[config.mk]
export PLATFORM = ihp-sg13g2
export DESIGN_NAME = move_request_ctrl
export DESIGN_NICKNAME = d
export VERILOG_FILES = /design/src/rtl/move_request_ctrl_pkg.sv /design/src/rtl/move_request_ctrl_key_edge_sync.sv /design/src/rtl/move_request_ctrl.sv
export SDC_FILE = /design/constraint.sdc
export NUM_CORES = 1
export LEC_CHECK = 0
export BUFFER_PORTS_ARGS = -buffer_cell sg13g2_buf_4
export CORE_MARGIN = 25
export CORE_UTILIZATION = 56
export CTS_CLUSTER_DIAMETER = 30
export DETAILED_ROUTE_END_ITERATION = 8
export PLACE_DENSITY = 0.91
export SETUP_SLACK_MARGIN = 0.02
export SLEW_MARGIN = 20
export SYNTH_ARGS = -nofsm -noshare
export SYNTH_HDL_FRONTEND = slang
export SYNTH_HIERARCHICAL = 1
export SYNTH_SLANG_ARGS = --single-unit
[constraint.sdc]
create_clock -name clk -period 3.43 [get_ports clk]
set_clock_uncertainty 0.2 [all_clocks]
set_input_delay 0.343 -clock clk [delete_from_list [all_inputs] [get_ports clk]]
set_output_delay 0.343 -clock clk [all_outputs]
set_load 0.01 [all_outputs]
[src/rtl/move_request_ctrl_pkg.sv]
// Shared definitions for the move request controller: board geometry, key directions,
// FSM state codes and the small board-index helpers.
package move_request_ctrl_pkg;

  localparam int POS_W   = 5;
  localparam int NIB_W   = 4;
  localparam int BOARD_N = 16;

  typedef enum logic [1:0] {
    DIR_UP    = 2'd0,
    DIR_DOWN  = 2'd1,
    DIR_LEFT  = 2'd2,
    DIR_RIGHT = 2'd3
  } dirT;

  localparam logic [2:0] ST_SCAN   = 3'd0;
  localparam logic [2:0] ST_IDLE   = 3'd1;
  localparam logic [2:0] ST_CHECK  = 3'd2;
  localparam logic [2:0] ST_ISSUE  = 3'd3;
  localparam logic [2:0] ST_SETTLE = 3'd4;

  typedef struct packed {
    logic       legal;
    logic [3:0] from;
  } moveCheckT;

  function automatic logic [NIB_W-1:0] nibbleAt(input logic [BOARD_N*NIB_W-1:0] board,
                                                input logic [3:0] idx);
    return board[{idx, 2'b00} +: NIB_W];
  endfunction

  // b is the 0-based blank index; the tile that slides into the blank sits at 'from'.
  function automatic moveCheckT checkMove(input dirT dir, input logic [3:0] b);
    moveCheckT r;
    r.legal = 1'b0;
    r.from  = b;
    case (dir)
      DIR_UP:    begin r.legal = (b[3:2] != 2'd3); r.from = b + 4'd4; end
      DIR_DOWN:  begin r.legal = (b[3:2] != 2'd0); r.from = b - 4'd4; end
      DIR_LEFT:  begin r.legal = (b[1:0] != 2'd3); r.from = b + 4'd1; end
      DIR_RIGHT: begin r.legal = (b[1:0] != 2'd0); r.from = b - 4'd1; end
      default:   r.legal = 1'b0;
    endcase
    return r;
  endfunction

endpackage

[src/rtl/move_request_ctrl_key_edge_sync.sv]
// Two-flop synchroniser for a raw key level followed by a rising-edge detector;
// press is high for one cycle per 0->1 transition of the key.
module key_edge_sync (
  input  logic clk,
  input  logic resetn,
  input  logic keyRaw,
  output logic press
);

  logic sync1, sync2, sync2Q;

  always_ff @(posedge clk) begin
    if (!resetn) begin
      sync1  <= 1'b0;
      sync2  <= 1'b0;
      sync2Q <= 1'b0;
    end else begin
      sync1  <= keyRaw;
      sync2  <= sync1;
      sync2Q <= sync2;
    end
  end

  assign press = sync2 & ~sync2Q;

endmodule

[src/rtl/move_request_ctrl.sv]
// Turns key presses into moveFrom/moveTo requests for the game board datapath, tracking the
// blank tile (found by a serial scan after reset) and counting legal moves.
//
// state  | meaning
// SCAN   | walking block_state one nibble per cycle looking for the blank
// IDLE   | waiting for a press; locked (press rejected) while if_win is high
// CHECK  | edge-of-board legality test for the latched direction
// ISSUE  | move presented to the datapath for one cycle
// SETTLE | datapath register and if_win catch up
module move_request_ctrl
  import move_request_ctrl_pkg::*;
#(
  parameter logic [POS_W-1:0] INIT_BLANK_POS = 5'd16,
  parameter int               COUNT_W        = 16
) (
  input  logic                     clk,
  input  logic                     resetn,
  input  logic                     key_up,
  input  logic                     key_down,
  input  logic                     key_left,
  input  logic                     key_right,
  input  logic [BOARD_N*NIB_W-1:0] block_state,
  input  logic                     if_win,
  output logic [POS_W-1:0]         move_from,
  output logic [POS_W-1:0]         move_to,
  output logic                     move_strobe,
  output logic                     rejected,
  output logic                     busy,
  output logic [POS_W-1:0]         blank_pos,
  output logic [COUNT_W-1:0]       move_count,
  output logic                     scan_err
);

  logic pressUp, pressDown, pressLeft, pressRight, anyPress;
  logic [2:0] state;
  logic [3:0] scanIdx, fromReg, bIdx;
  logic found, scanErr, issueNow, scanHit;
  logic [POS_W-1:0] blankPos;
  logic [COUNT_W-1:0] moveCount;
  dirT dirReg, pressDir;
  moveCheckT chk;

  key_edge_sync uSyncUp    (.clk(clk), .resetn(resetn), .keyRaw(key_up),    .press(pressUp));
  key_edge_sync uSyncDown  (.clk(clk), .resetn(resetn), .keyRaw(key_down),  .press(pressDown));
  key_edge_sync uSyncLeft  (.clk(clk), .resetn(resetn), .keyRaw(key_left),  .press(pressLeft));
  key_edge_sync uSyncRight (.clk(clk), .resetn(resetn), .keyRaw(key_right), .press(pressRight));

  assign anyPress = pressUp | pressDown | pressLeft | pressRight;

  always_comb begin
    pressDir = DIR_RIGHT;
    if (pressUp)        pressDir = DIR_UP;
    else if (pressDown) pressDir = DIR_DOWN;
    else if (pressLeft) pressDir = DIR_LEFT;
  end

  // Position 16 wraps to index 15 through the 4-bit subtract.
  assign bIdx    = blankPos[3:0] - 4'd1;
  assign chk     = checkMove(dirReg, bIdx);
  assign scanHit = (nibbleAt(block_state, scanIdx) == 4'd0);

  always_ff @(posedge clk) begin
    if (!resetn) begin
      state     <= ST_SCAN;
      scanIdx   <= 4'd0;
      found     <= 1'b0;
      blankPos  <= INIT_BLANK_POS;
      fromReg   <= 4'd0;
      dirReg    <= DIR_UP;
      moveCount <= '0;
      scanErr   <= 1'b0;
    end else begin
      case (state)
        ST_SCAN: begin
          if (!found && scanHit) begin
            found    <= 1'b1;
            blankPos <= {1'b0, scanIdx} + 5'd1;
            if (({1'b0, scanIdx} + 5'd1) != INIT_BLANK_POS) scanErr <= 1'b1;
          end
          if (scanIdx == 4'(BOARD_N - 1)) begin
            state <= ST_IDLE;
            if (!found && !scanHit) scanErr <= 1'b1;
          end
          scanIdx <= scanIdx + 4'd1;
        end
        ST_IDLE: begin
          if (anyPress && !if_win) begin
            dirReg <= pressDir;
            state  <= ST_CHECK;
          end
        end
        ST_CHECK: begin
          if (chk.legal) begin
            fromReg <= chk.from;
            state   <= ST_ISSUE;
          end else begin
            state <= ST_IDLE;
          end
        end
        ST_ISSUE: begin
          blankPos <= {1'b0, fromReg} + 5'd1;
          if (moveCount != '1) moveCount <= moveCount + COUNT_W'(1);
          state <= ST_SETTLE;
        end
        ST_SETTLE: state <= ST_IDLE;
        default:   state <= ST_SCAN;
      endcase
    end
  end

  // Gated by resetn so a reset sampled during ISSUE never lets the move reach the datapath.
  assign issueNow    = (state == ST_ISSUE) && resetn;
  assign move_strobe = issueNow;
  assign move_to     = blankPos;
  assign move_from   = issueNow ? ({1'b0, fromReg} + 5'd1) : blankPos;
  assign rejected    = resetn && ((anyPress && ((state != ST_IDLE) || if_win)) ||
                                  ((state == ST_CHECK) && !chk.legal));
  assign busy        = (state != ST_IDLE);
  assign blank_pos   = blankPos;
  assign move_count  = moveCount;
  assign scan_err    = scanErr;

endmodule

==> results.rst, run 1 <==
.. list-table::
   :header-rows: 1

   * - Metric
     - Value
   * - H-tree level count
     - 3
   * - Dominant combinational cell family by area after synthesis
     - simple AND/OR/NAND/NOR gates
   * - Number of setup violations in the final report
     - 0
   * - Aggregate routed wire length
     - 12000 µm
   * - Synthesized-area fraction occupied by xor and xnor cells
     - 0.0822
   * - Antenna-violating nets left
     - 0
   * - Startpoint Class
     - flop
   * - Routed length on Metal3
     - 5390 µm
   * - Die X
     - 146 µm
   * - Max-Slew Margin vs Limit
     - 0.883
   * - Data arrival at the endpoint of the critical path
     - 1470 ps
   * - Status
     - completed
   * - Critical path start-end classification
     - flop to primary output
   * - Fraction of synthesized area in multiplexers
     - 0.0542
   * - Avg Cell Area, Syn
     - 16.3 µm²
   * - Clock buffer count from CTS
     - 9
   * - Post-DR wirelength/cell
     - 25.4 µm
   * - Total die area
     - 0.0212 mm²
   * - Pwr/cell area
     - 155 mW/mm²
   * - Busiest layer in global routing
     - Metal2
   * - Detailed-route DRC error count
     - 0
   * - Area contributors post-synth
     - dfrbpq_1, and2_1, xnor2_1
   * - Fraction of post-synthesis cell area in the top cell type by area
     - 0.459
   * - Most frequent standard cell in the layout excluding fill and tap cells
     - buf_4
   * - Number of antenna diodes
     - 0
   * - Max-fanout violation count
     - 0
   * - Number of endpoints with negative hold slack in the final report
     - 0
   * - Metal4 capacity usage during global routing
     - 0
   * - Switching power as a share of total power
     - 0.150
   * - Nets@finish
     - 547
   * - Combined global-route utilization of all metal layers
     - 0.0783
   * - Number of cells produced by synthesis
     - 314
   * - Routability Congestion
     - 0.608
   * - Unrepaired setup endpoints after global routing
     - false
   * - Synthesized-area fraction occupied by ao, oa, aoi and oai cells
     - 0.0687
   * - Fin. max-slew vios
     - 0
   * - Max Root-Sink Buffers
     - 2
   * - Share of power burned in combinational logic
     - 0.105
   * - Maximum fanout count along the critical path
     - 8
   * - Metal4 wirelength from detailed routing
     - 314 µm
   * - Simple-gate share of the synthesized area
     - 0.292
   * - Number of antenna violations at the first check in global routing
     - 0
   * - FMAX
     - 496 MHz
   * - Via density per instance
     - 5.35
   * - Maximum number of pins on one net before global-route repair
     - 9
   * - Total negative setup slack
     - 0 ps
   * - Endpoint kind of the worst setup timing path
     - primary output
   * - Count of yosys warnings during synthesis
     - 7
   * - Placement row count
     - 24
   * - PostCTS Resize Cnt
     - 0
   * - Clock-pin transition on the worst setup and hold timing paths
     - 50 ps
   * - Clock tree from TritonCTS
     - done
   * - Register bit count reported by yosys
     - 48
   * - Number of violations of the max-capacitance limit
     - 0
   * - Post-layout util
     - 0.823
   * - Sequential area share after synthesis
     - 0.459
   * - CTS Root Cell
     - buf_4
   * - Commonest cells after routing, fill and taps aside
     - buf_4, dfrbpq_1, tiehi
   * - Worst EP required
     - 2890 ps
   * - Netlist Area Pre-Place
     - 0.00512 mm²
   * - First-pass GRT wire length
     - 18400 µm
   * - Die Y-Extent
     - 146 µm
   * - Leftover overflow at the end of global routing
     - 0
   * - Part of the cycle the worst path needs
     - 0.588
   * - Vias in the first global route
     - 2638
   * - Area Growth Syn to Fin
     - 38.6%
   * - Half-perimeter wire length after detailed placement
     - 10200 µm
   * - Metal3 track demand over resource
     - 0.121
   * - Total power of the final layout
     - 1.10 mW
   * - Boundary Pins
     - 106
   * - Minimum hold slack
     - 57.1 ps
   * - Core region area
     - 0.00862 mm²
   * - Fraction of power consumed by the clock network
     - 0.193
   * - Reg power frac
     - 0.702
   * - Count of buffers from port buffering
     - 105
   * - Main synth FF type
     - dfrbpq_1
   * - Leak Pwr
     - 148 nW
   * - Post-layout min period
     - 2020 ps
   * - Count of vias placed by the detailed router
     - 2536
   * - Number of buffers inserted by post-CTS setup repair
     - 0
   * - Metal2 usage
     - 0.201
   * - Pre-CTS setup slack
     - 1680 ps
   * - NetSw
     - 166 µW
   * - Ratio of cells with drive above 1 in the final layout
     - 0.264
   * - IR Drop Worst-Case VDD
     - 1540 µV
   * - Initial DRT Pass Iterations
     - 4
   * - Setup ws final
     - 1410 ps
   * - HP Class
     - flop to flop
   * - Clock latency on the worst-skew pair
     - 230 ps
   * - Num Clock Sinks
     - 48
   * - Number of tap cells inserted
     - 0
   * - Post-synth top area cell
     - dfrbpq_1
   * - Starting DRC count in detailed routing
     - 189
   * - Synth unique cells
     - 34
   * - # hold bufs at CTS
     - 0
   * - Worst slew pin tran
     - 293 ps
   * - Initial core utilization
     - 0.594
   * - Cell Int Power
     - 936 µW
   * - Metal2 wire length
     - 6340 µm
## sequential cells by signal, summed over array words and instances, names as in the netlist, 2 cells and up
name / count
fromReg: 4
move_count: 16
dirReg: 2
state: 3
blank_pos: 5
scanIdx: 4
## per-layer routing
layer   vias up  part of all wire
Metal1     1379                 -
Metal3       68              0.45
Metal5        -                 0
Metal4        0             0.026
Metal2     1089              0.53
## layout make-up
cell class,instances,area [µm²]
timing repair buffer,123,1650
tie,48,348
clock buffer,9,131
fill,353,1520
inverter,13,70.8
sequential,48,2350
multi-input combinational,233,2540
## final timing paths
kind,from,cells past startpoint,endpoint,slack (ps)
worst max-delay path,dirReg[0],9,rejected,1410
worst min-delay path,uSyncDown/sync1,1,uSyncDown/sync2,60
worst max register to register,move_count[0],7,move_count[10],1750
worst min register to register,uSyncDown/sync1,1,uSyncDown/sync2,60
## power by group through the flow
stage | registers, mW | logic [mW] | clock network, mW
after global placement | 0.783 | 0.111 | 0
after CTS | 0.773 | 0.115 | 0.220
final | 0.773 | 0.116 | 0.212
after detailed placement | 0.783 | 0.115 | 0
after floorplan | 0.780 | 0.0533 | 0
after global routing | 0.773 | 0.126 | 0.238
## Yosys cell counts (2+ instances only)
cell type / instances
or2_1: 4
buf_2: 2
nand3b_1: 5
mux2_1: 9
buf_1: 12
dfrbpq_1: 48
tiehi: 5
a21oi_1: 9
nor3_2: 2
nand4_1: 4
or4_1: 3
mux4_1: 3
nor4_1: 15
and2_1: 39
nand2_1: 19
inv_1: 13
nand2b_1: 6
nor3_1: 6
nor2_1: 16
nor2b_2: 5
xnor2_1: 18
nor2b_1: 10
nand3_1: 12
xor2_1: 11
a22oi_1: 3
o21ai_1: 23
and3_1: 5
## worst max-delay path: stages (launching register included)
cell,delay [ps]
dfrbpq_1,190
buf_1,160
nand2b_1,120
o21ai_1,120
a22oi_1,100
o21ai_1,140
a21oi_1,90
o21ai_1,100
and2_1,120
buf_4,100
## metrics by stage
step | cell area [µm²] | instances
5_1_grt | 7100 | 474
3_5_place_dp | 6970 | 465
6_report | 7100 | 474
3_3_place_gp | 6970 | 465
4_1_cts | 7100 | 474
2_1_floorplan | 5430 | 357
## cell families after synthesis
family                    count (synthesis)
AOI/OAI and AO/OA                        37
xor gates and xnor gates                 29
buffers and inverters                    28
DFF                                      48
muxes                                    12
other                                     5
and+or+nand+nor                         155
Note: power is estimated with default switching activity, not from simulation.
==> inputs of run 2 (changes only) <==
--- a/config.mk
+++ b/config.mk
@@ -7,10 +7,10 @@
 export LEC_CHECK = 0
 export BUFFER_PORTS_ARGS = -buffer_cell sg13g2_buf_4
 export CORE_MARGIN = 25
-export CORE_UTILIZATION = 56
+export CORE_UTILIZATION = 52
 export CTS_CLUSTER_DIAMETER = 30
 export DETAILED_ROUTE_END_ITERATION = 8
-export PLACE_DENSITY = 0.91
+export PLACE_DENSITY = 0.85
 export SETUP_SLACK_MARGIN = 0.02
 export SLEW_MARGIN = 20
 export SYNTH_ARGS = -nofsm -noshare
==> constraint.sdc (replaced) <==
create_clock -name clk -period 1.95 [get_ports clk]
set_clock_uncertainty 0.2 [all_clocks]
set_input_delay 0.195 -clock clk [delete_from_list [all_inputs] [get_ports clk]]
set_output_delay 0.195 -clock clk [all_outputs]
set_load 0.01 [all_outputs]
==> run 2 against run 1 <==
Worst setup slack worse by 1200 ps. Core utilization down 4.9 points. Via count down 0.55%. Register-to-register slack worse by 1500 ps. Sequential power up 76%. Design area up 1.4%. Critical endpoint unchanged. Critical path type unchanged. Clock power up 77%. Cell count up 1.5%. Sequential share of layout area down 0.43 points. Highest routed layer is now Metal5. Global-route usage down 0.33 points. Critical path depth unchanged.
==> results.rst, run 2 (synthesis results as in run 1) <==
.. list-table::
   :header-rows: 1

   * - Metric
     - Value
   * - Status
     - completed (unchanged)
   * - NetSw
     - 294 µW (was 166 µW)
   * - Nets@finish
     - 554 (was 547)
   * - Leftover overflow at the end of global routing
     - 0 (unchanged)
   * - Number of antenna diodes
     - 0 (unchanged)
   * - Count of vias placed by the detailed router
     - 2522 (was 2536)
   * - Clock-pin transition on the worst setup and hold timing paths
     - 50 ps (about the same)
   * - Starting DRC count in detailed routing
     - 130 (was 189)
   * - Max Root-Sink Buffers
     - 2 (unchanged)
   * - Area Growth Syn to Fin
     - 40.5% (was 38.6%)
   * - Start point of the worst hold path
     - resetn (was uSyncDown/sync1)
   * - Fin. max-slew vios
     - 0 (unchanged)
   * - Total negative setup slack
     - 0 ps (unchanged)
   * - Count of cells along the worst hold path
     - 4 (was 1)
   * - Endpoint of the most critical register-to-register path
     - blank_pos[4] (was move_count[10])
   * - Clock buffer count from CTS
     - 9 (unchanged)
   * - Fraction of power consumed by the clock network
     - 0.193 (about the same)
   * - Aggregate routed wire length
     - 12200 µm (was 12000 µm)
   * - Initial core utilization
     - 0.551 (was 0.594)
   * - Half-perimeter wire length after detailed placement
     - 10400 µm (was 10200 µm)
   * - Number of setup violations in the final report
     - 0 (unchanged)
   * - Maximum fanout count along the critical path
     - 5 (was 8)
   * - Post-layout util
     - 0.774 (was 0.823)
   * - Post-layout min period
     - 1730 ps
   * - Die Y-Extent
     - 149 µm (was 146 µm)
   * - H-tree level count
     - 3 (unchanged)
   * - Number of tap cells inserted
     - 0 (unchanged)
   * - Commonest cells after routing, fill and taps aside
     - buf_4, tiehi, dfrbpq_1 (was buf_4, dfrbpq_1, tiehi)
   * - Placed instance area
     - 0.00699 mm² (was 0.00697 mm²)
   * - Flip-flop count of the largest register after layout
     - 16 (unchanged)
   * - Number of endpoints with negative hold slack in the final report
     - 0 (unchanged)
   * - Most frequent standard cell in the layout excluding fill and tap cells
     - buf_4 (unchanged)
   * - Design Area, Final
     - 0.00720 mm² (was 0.00710 mm²)
   * - Die X
     - 149 µm (was 146 µm)
   * - Reg power frac
     - 0.701 (was 0.702)
   * - Initial DRT Pass Iterations
     - 4 (unchanged)
   * - Post-DR wirelength/cell
     - 25.4 µm (about the same)
   * - Vias in the first global route
     - 2634 (was 2638)
   * - Share of power burned in combinational logic
     - 0.107 (was 0.105)
   * - Cell Int Power
     - 1.65 mW (was 936 µW)
   * - Peak per-stage delay on the critical path
     - 220 ps (was 190 ps)
   * - Data arrival at the endpoint of the critical path
     - 1330 ps (was 1470 ps)
   * - Max-fanout violation count
     - 0 (unchanged)
   * - Placement row count
     - 25 (was 24)
   * - HP Class
     - input pin to flop (was flop to flop)
   * - Endpoint kind of the worst setup timing path
     - primary output (unchanged)
   * - Clock tree from TritonCTS
     - done (unchanged)
   * - Core region area
     - 0.00930 mm² (was 0.00862 mm²)
   * - Number of violations of the max-capacitance limit
     - 0 (unchanged)
   * - Worst slew pin tran
     - 267 ps (was 293 ps)
   * - Routability Congestion
     - 0.621 (was 0.608)
   * - Part of the cycle the worst path needs
     - 0.886
   * - Leak Pwr
     - 182 nW (was 148 nW)
   * - Library cell contributing the largest single delay on the critical path
     - dfrbpq_2 (was dfrbpq_1)
   * - Max-Slew Margin vs Limit
     - 0.893 (was 0.883)
   * - Switching power as a share of total power
     - 0.151 (was 0.150)
   * - Clock latency on the worst-skew pair
     - 230 ps (about the same)
   * - Number of antenna violations at the first check in global routing
     - 0 (unchanged)
   * - R2R Path Start
     - scanIdx[0] (was move_count[0])
   * - Unrepaired setup endpoints after global routing
     - false (unchanged)
   * - Total die area
     - 0.0223 mm² (was 0.0212 mm²)
   * - Startpoint Class
     - flop (unchanged)
   * - Pwr/cell area
     - 270 mW/mm² (was 155 mW/mm²)
   * - Total power of the final layout
     - 1.95 mW (was 1.10 mW)
   * - Worst EP required
     - 1550 ps (was 2890 ps)
   * - CP cell instances
     - buf_4 > nand3b_1 > o21ai_1 > a22oi_1 > o21ai_1 > a21oi_1 > o21ai_1 > and2_1 > buf_4 (was buf_1 > nand2b_1 > o21ai_1 > a22oi_1 > o21ai_1 > a21oi_1 > o21ai_1 > and2_1 > buf_4)
   * - Combined global-route utilization of all metal layers
     - 0.0749 (was 0.0783)
   * - IR Drop Worst-Case VDD
     - 5420 µV (was 1540 µV)
   * - Detailed-route DRC error count
     - 0 (unchanged)
   * - Reg2Reg Setup Slack
     - 290 ps (was 1750 ps)
   * - Most repeated library cell on the critical path
     - o21ai_1 (unchanged)
   * - Via density per instance
     - 5.24 (was 5.35)
   * - Length in cells of the worst reg-to-reg path
     - 8 (was 7)
   * - Num Clock Sinks
     - 48 (unchanged)
   * - Antenna-violating nets left
     - 0 (unchanged)
   * - Critical path start-end classification
     - flop to primary output (unchanged)
   * - FMAX
     - 579 MHz
   * - Boundary Pins
     - 106 (unchanged)
   * - Count of buffers from port buffering
     - 105 (unchanged)
   * - First-pass GRT wire length
     - 18200 µm (was 18400 µm)
   * - Ratio of cells with drive above 1 in the final layout
     - 0.266 (was 0.264)
   * - End point of the worst hold path
     - dirReg[1] (was uSyncDown/sync2)
   * - CTS Root Cell
     - buf_4 (unchanged)
   * - Maximum number of pins on one net before global-route repair
     - 9 (unchanged)
run 2: worst max-delay path, delay by kind of cell, from the launching register on:
family / cells / cell delay, ps
buffers and inverters: 2 / 210
AND/OR/NAND/NOR: 2 / 200
AO/OA/AOI/OAI: 5 / 490
flip-flops: 1 / 220
run 2: cell type report:
class	count	area, µm²
Multi-Input combinational cell	233	2540
Fill cell	411	2100
Tie cell	48	348
Inverter	13	70.8
Clock buffer	9	131
Timing Repair Buffer	130	1750
Sequential cell	48	2350
run 2: power by group through the flow:
stage | sequential, mW | clock [mW] | combinational (mW)
4_1_cts | 1.36 | 0.396 | 0.205
3_3_place_gp | 1.38 | 0 | 0.193
2_1_floorplan | 1.37 | 0 | 0.0938
3_5_place_dp | 1.38 | 0 | 0.199
5_1_grt | 1.36 | 0.433 | 0.222
6_report | 1.36 | 0.375 | 0.207
run 2: worst max-delay path by stage:
stage	to	slack, ps	cells past startpoint	startpoint
final	rejected	220	9	blank_pos[0]
after global routing	rejected	80	9	blank_pos[0]
after CTS	rejected	90	9	blank_pos[0]
after detailed placement	blank_pos[4]	300	8	scanIdx[0]
after global placement	rejected	400	9	blank_pos[0]
after floorplan	move_count[5]	500	7	move_count[0]
run 2: repair_timing:
action | 4_1_cts | 5_1_grt
hold buffers | 4 | 0
endpoints found under the hold margin | 4 | 0
endpoints found under the setup margin | 0 | 1
resized for setup | 0 | 3
setup buffers | 0 | 1
run 2: layer usage:
metal   up-vias  wire (µm)  GRT usage
Metal5        -         37          0
Metal4        3        342    0.00251
Metal3       60       5600      0.121
Metal2     1065       6230      0.183
Metal1     1394          -          -
run 2: per-stage QoR:
| stage | hold slack [ps] | instances | setup WS, ps |
|---|---|---|---|
| after floorplan | 44.0 | 357 | 504 |
| after global placement | 45.0 | 467 | 404 |
| after detailed placement | 49.9 | 467 | 303 |
| after CTS | 35.3 | 480 | 87.4 |
| after global routing | 32.7 | 481 | 76.9 |
| final | 49.4 | 481 | 222 |
==> inputs of run 3 (changes only) <==
--- a/config.mk
+++ b/config.mk
@@ -10,7 +10,8 @@
 export CORE_UTILIZATION = 52
 export CTS_CLUSTER_DIAMETER = 30
 export DETAILED_ROUTE_END_ITERATION = 8
-export PLACE_DENSITY = 0.85
+export HOLD_SLACK_MARGIN = 0.15
+export PLACE_DENSITY_LB_ADDON = 0.08
 export SETUP_SLACK_MARGIN = 0.02
 export SLEW_MARGIN = 20
 export SYNTH_ARGS = -nofsm -noshare
==> run 3 against run 2 <==
Non-clock buffer count grew 13. Flip-flop and latch count is the same. Sequential power is essentially flat. Combinational power grew 7%. Design area grew 3.1%. Largest cell class unchanged. Highest routed layer is now Metal4.
==> results.rst, run 3 (synthesis results as in run 1) <==
.. list-table::
   :header-rows: 1

   * - Metric
     - Value
   * - Setup crit start
     - state[0] (was blank_pos[0])
   * - Total die area
     - 0.0223 mm² (unchanged)
   * - First-pass GRT wire length
     - 19300 µm (was 18200 µm)
   * - Placed instance area
     - 0.00698 mm² (was 0.00699 mm²)
   * - Leak Pwr
     - 179 nW (was 182 nW)
   * - Design Area, Final
     - 0.00742 mm² (was 0.00720 mm²)
   * - Flip-flop count of the largest register after layout
     - 16 (unchanged)
   * - Setup ws final
     - 174 ps (was 222 ps)
   * - Fin. max-slew vios
     - 0 (unchanged)
   * - Combined global-route utilization of all metal layers
     - 0.0794 (was 0.0749)
   * - Number of buffers inserted by post-CTS setup repair
     - 0 (unchanged)
   * - Max-fanout violation count
     - 0 (unchanged)
   * - Length in cells of the worst reg-to-reg path
     - 7 (was 8)
   * - Leftover overflow at the end of global routing
     - 0 (unchanged)
   * - Unrepaired setup endpoints after global routing
     - false (unchanged)
   * - Starting DRC count in detailed routing
     - 145 (was 130)
   * - Metal2 wire length
     - 6410 µm (was 6230 µm)
   * - Maximum number of pins on one net before global-route repair
     - 9 (unchanged)
   * - Number of endpoints with negative hold slack in the final report
     - 0 (unchanged)
   * - Number of setup violations in the final report
     - 0 (unchanged)
   * - Initial DRT Pass Iterations
     - 4 (unchanged)
   * - Clock-pin transition on the worst setup and hold timing paths
     - 50 ps (about the same)
   * - Worst slew pin tran
     - 262 ps (was 267 ps)
   * - Clock tree from TritonCTS
     - done (unchanged)
   * - R2R Path Start
     - scanIdx[1] (was scanIdx[0])
   * - Num Clock Sinks
     - 48 (unchanged)
   * - Number of antenna violations at the first check in global routing
     - 0 (unchanged)
   * - Core region area
     - 0.00930 mm² (unchanged)
   * - Maximum fanout count along the critical path
     - 8 (was 5)
   * - Most frequent standard cell in the layout excluding fill and tap cells
     - buf_4 (unchanged)
   * - Number of violations of the max-capacitance limit
     - 0 (unchanged)
   * - Boundary Pins
     - 106 (unchanged)
   * - Number of cells in the design after placement
     - 466 (was 467)
   * - Reg2Reg Setup Slack
     - 380 ps (was 290 ps)
   * - Number of tap cells inserted
     - 0 (unchanged)
   * - Commonest cells after routing, fill and taps aside
     - buf_4, dfrbpq_1, tiehi (was buf_4, tiehi, dfrbpq_1)
   * - H-tree level count
     - 3 (unchanged)
   * - HP Class
     - flop to flop (was input pin to flop)
   * - Ratio of cells with drive above 1 in the final layout
     - 0.257 (was 0.266)
   * - Antenna-violating nets left
     - 0 (unchanged)
   * - Half-perimeter wire length after detailed placement
     - 9840 µm (was 10400 µm)
   * - Data arrival at the endpoint of the critical path
     - 1380 ps (was 1330 ps)
   * - Filler cells
     - 375 (was 411)
   * - Pre-CTS setup slack
     - 305 ps (was 303 ps)
   * - Die Y-Extent
     - 149 µm (unchanged)
   * - Total negative setup slack
     - 0 ps (unchanged)
   * - Vias in the first global route
     - 2770 (was 2634)
   * - Endpoint kind of the worst setup timing path
     - primary output (unchanged)
   * - Via density per instance
     - 5.25 (was 5.24)
   * - Placement row count
     - 25 (unchanged)
   * - Post-layout util
     - 0.798 (was 0.774)
   * - Critical path start-end classification
     - flop to primary output (unchanged)
   * - Die X
     - 149 µm (unchanged)
   * - Count of cells along the worst hold path
     - 2 (was 4)
   * - Total power of the final layout
     - 1.97 mW (was 1.95 mW)
   * - Max-Slew Margin vs Limit
     - 0.895 (was 0.893)
   * - Post-layout min period
     - 1780 ps (was 1730 ps)
   * - Pwr/cell area
     - 265 mW/mm² (was 270 mW/mm²)
   * - Startpoint Class
     - flop (unchanged)
   * - Aggregate routed wire length
     - 12500 µm (was 12200 µm)
   * - Part of the cycle the worst path needs
     - 0.911 (was 0.886)
   * - FMAX
     - 563 MHz (was 579 MHz)
   * - Routed length on Metal3
     - 5880 µm (was 5600 µm)
   * - Max Root-Sink Buffers
     - 2 (unchanged)
   * - Initial core utilization
     - 0.551 (unchanged)
   * - CTS Root Cell
     - buf_4 (unchanged)
   * - End point of the critical path
     - move_from[1] (was rejected)
   * - Area Growth Syn to Fin
     - 44.9% (was 40.5%)
   * - Clock latency on the worst-skew pair
     - 230 ps (about the same)
   * - Worst EP required
     - 1550 ps (about the same)
   * - Routability Congestion
     - 0.607 (was 0.621)
   * - Clock buffer count from CTS
     - 9 (unchanged)
   * - Count of buffers from port buffering
     - 105 (unchanged)
   * - Nets@finish
     - 567 (was 554)
   * - Metal4 wirelength from detailed routing
     - 226 µm (was 342 µm)
   * - Number of standard cells in the layout, taps in and fillers out
     - 494 (was 481)
   * - Number of antenna diodes
     - 0 (unchanged)
   * - Detailed-route DRC error count
     - 0 (unchanged)
   * - Minimum hold slack
     - 160 ps (was 49.4 ps)
   * - Post-DR wirelength/cell
     - 25.3 µm (was 25.4 µm)
   * - Status
     - completed (unchanged)
   * - Endpoint of the most critical register-to-register path
     - blank_pos[0] (was blank_pos[4])
   * - Count of vias placed by the detailed router
     - 2592 (was 2522)
   * - IR Drop Worst-Case VDD
     - 2980 µV (was 5420 µV)
[run 3: report_power, final]
part,internal (mW),switching [mW]
Clock,0.170,0.213
Combinational,0.145,0.0768
Sequential,1.35,0.0128
Total,1.66,0.302
[run 3: per-layer routing]
layer / GRT usage / up-vias / share of wire
Metal4: 0 / 0 / 0.018
Metal1: - / 1422 / -
Metal5: 0 / - / 0
Metal3: 0.128 / 43 / 0.47
Metal2: 0.198 / 1127 / 0.51
[run 3: worst min path at each step]
| stage | from | end | slack, ps |
|---|---|---|---|
| 6_report | dirReg[0] | dirReg[0] | 160 |
| 5_1_grt | move_count[13] | move_count[13] | 180 |
| 4_1_cts | dirReg[0] | dirReg[0] | 160 |
| 3_5_place_dp | uSyncUp/sync1 | uSyncUp/sync2 | 50 |
| 3_3_place_gp | uSyncRight/sync1 | uSyncRight/sync2 | 50 |
| 2_1_floorplan | uSyncDown/sync1 | uSyncDown/sync2 | 40 |
[run 3: area by class of cell]
class / count / area [µm²] / area share
Clock buffer: 9 / 131 / 0.0176
Tie cell: 48 / 348 / 0.0469
Sequential cell: 48 / 2350 / 0.317
Multi-Input combinational cell: 233 / 2550 / 0.343
Timing Repair Buffer: 143 / 1970 / 0.266
Inverter: 13 / 70.8 / 0.00953
[run 3: worst max-delay path: stages (launching register included)]
cell and delay (ps):
dfrbpq_1 230, nor2b_2 170, and2_1 170, nand2_2 140
buf_2 150, o21ai_1 150, buf_4 140
[run 3: what timing repair did]
action                                  4_1_cts  5_1_grt
hold buffers                                 19        0
endpoints found under the setup margin        0        5
resized for setup                             0        2
hold endpoints to repair                     34        0
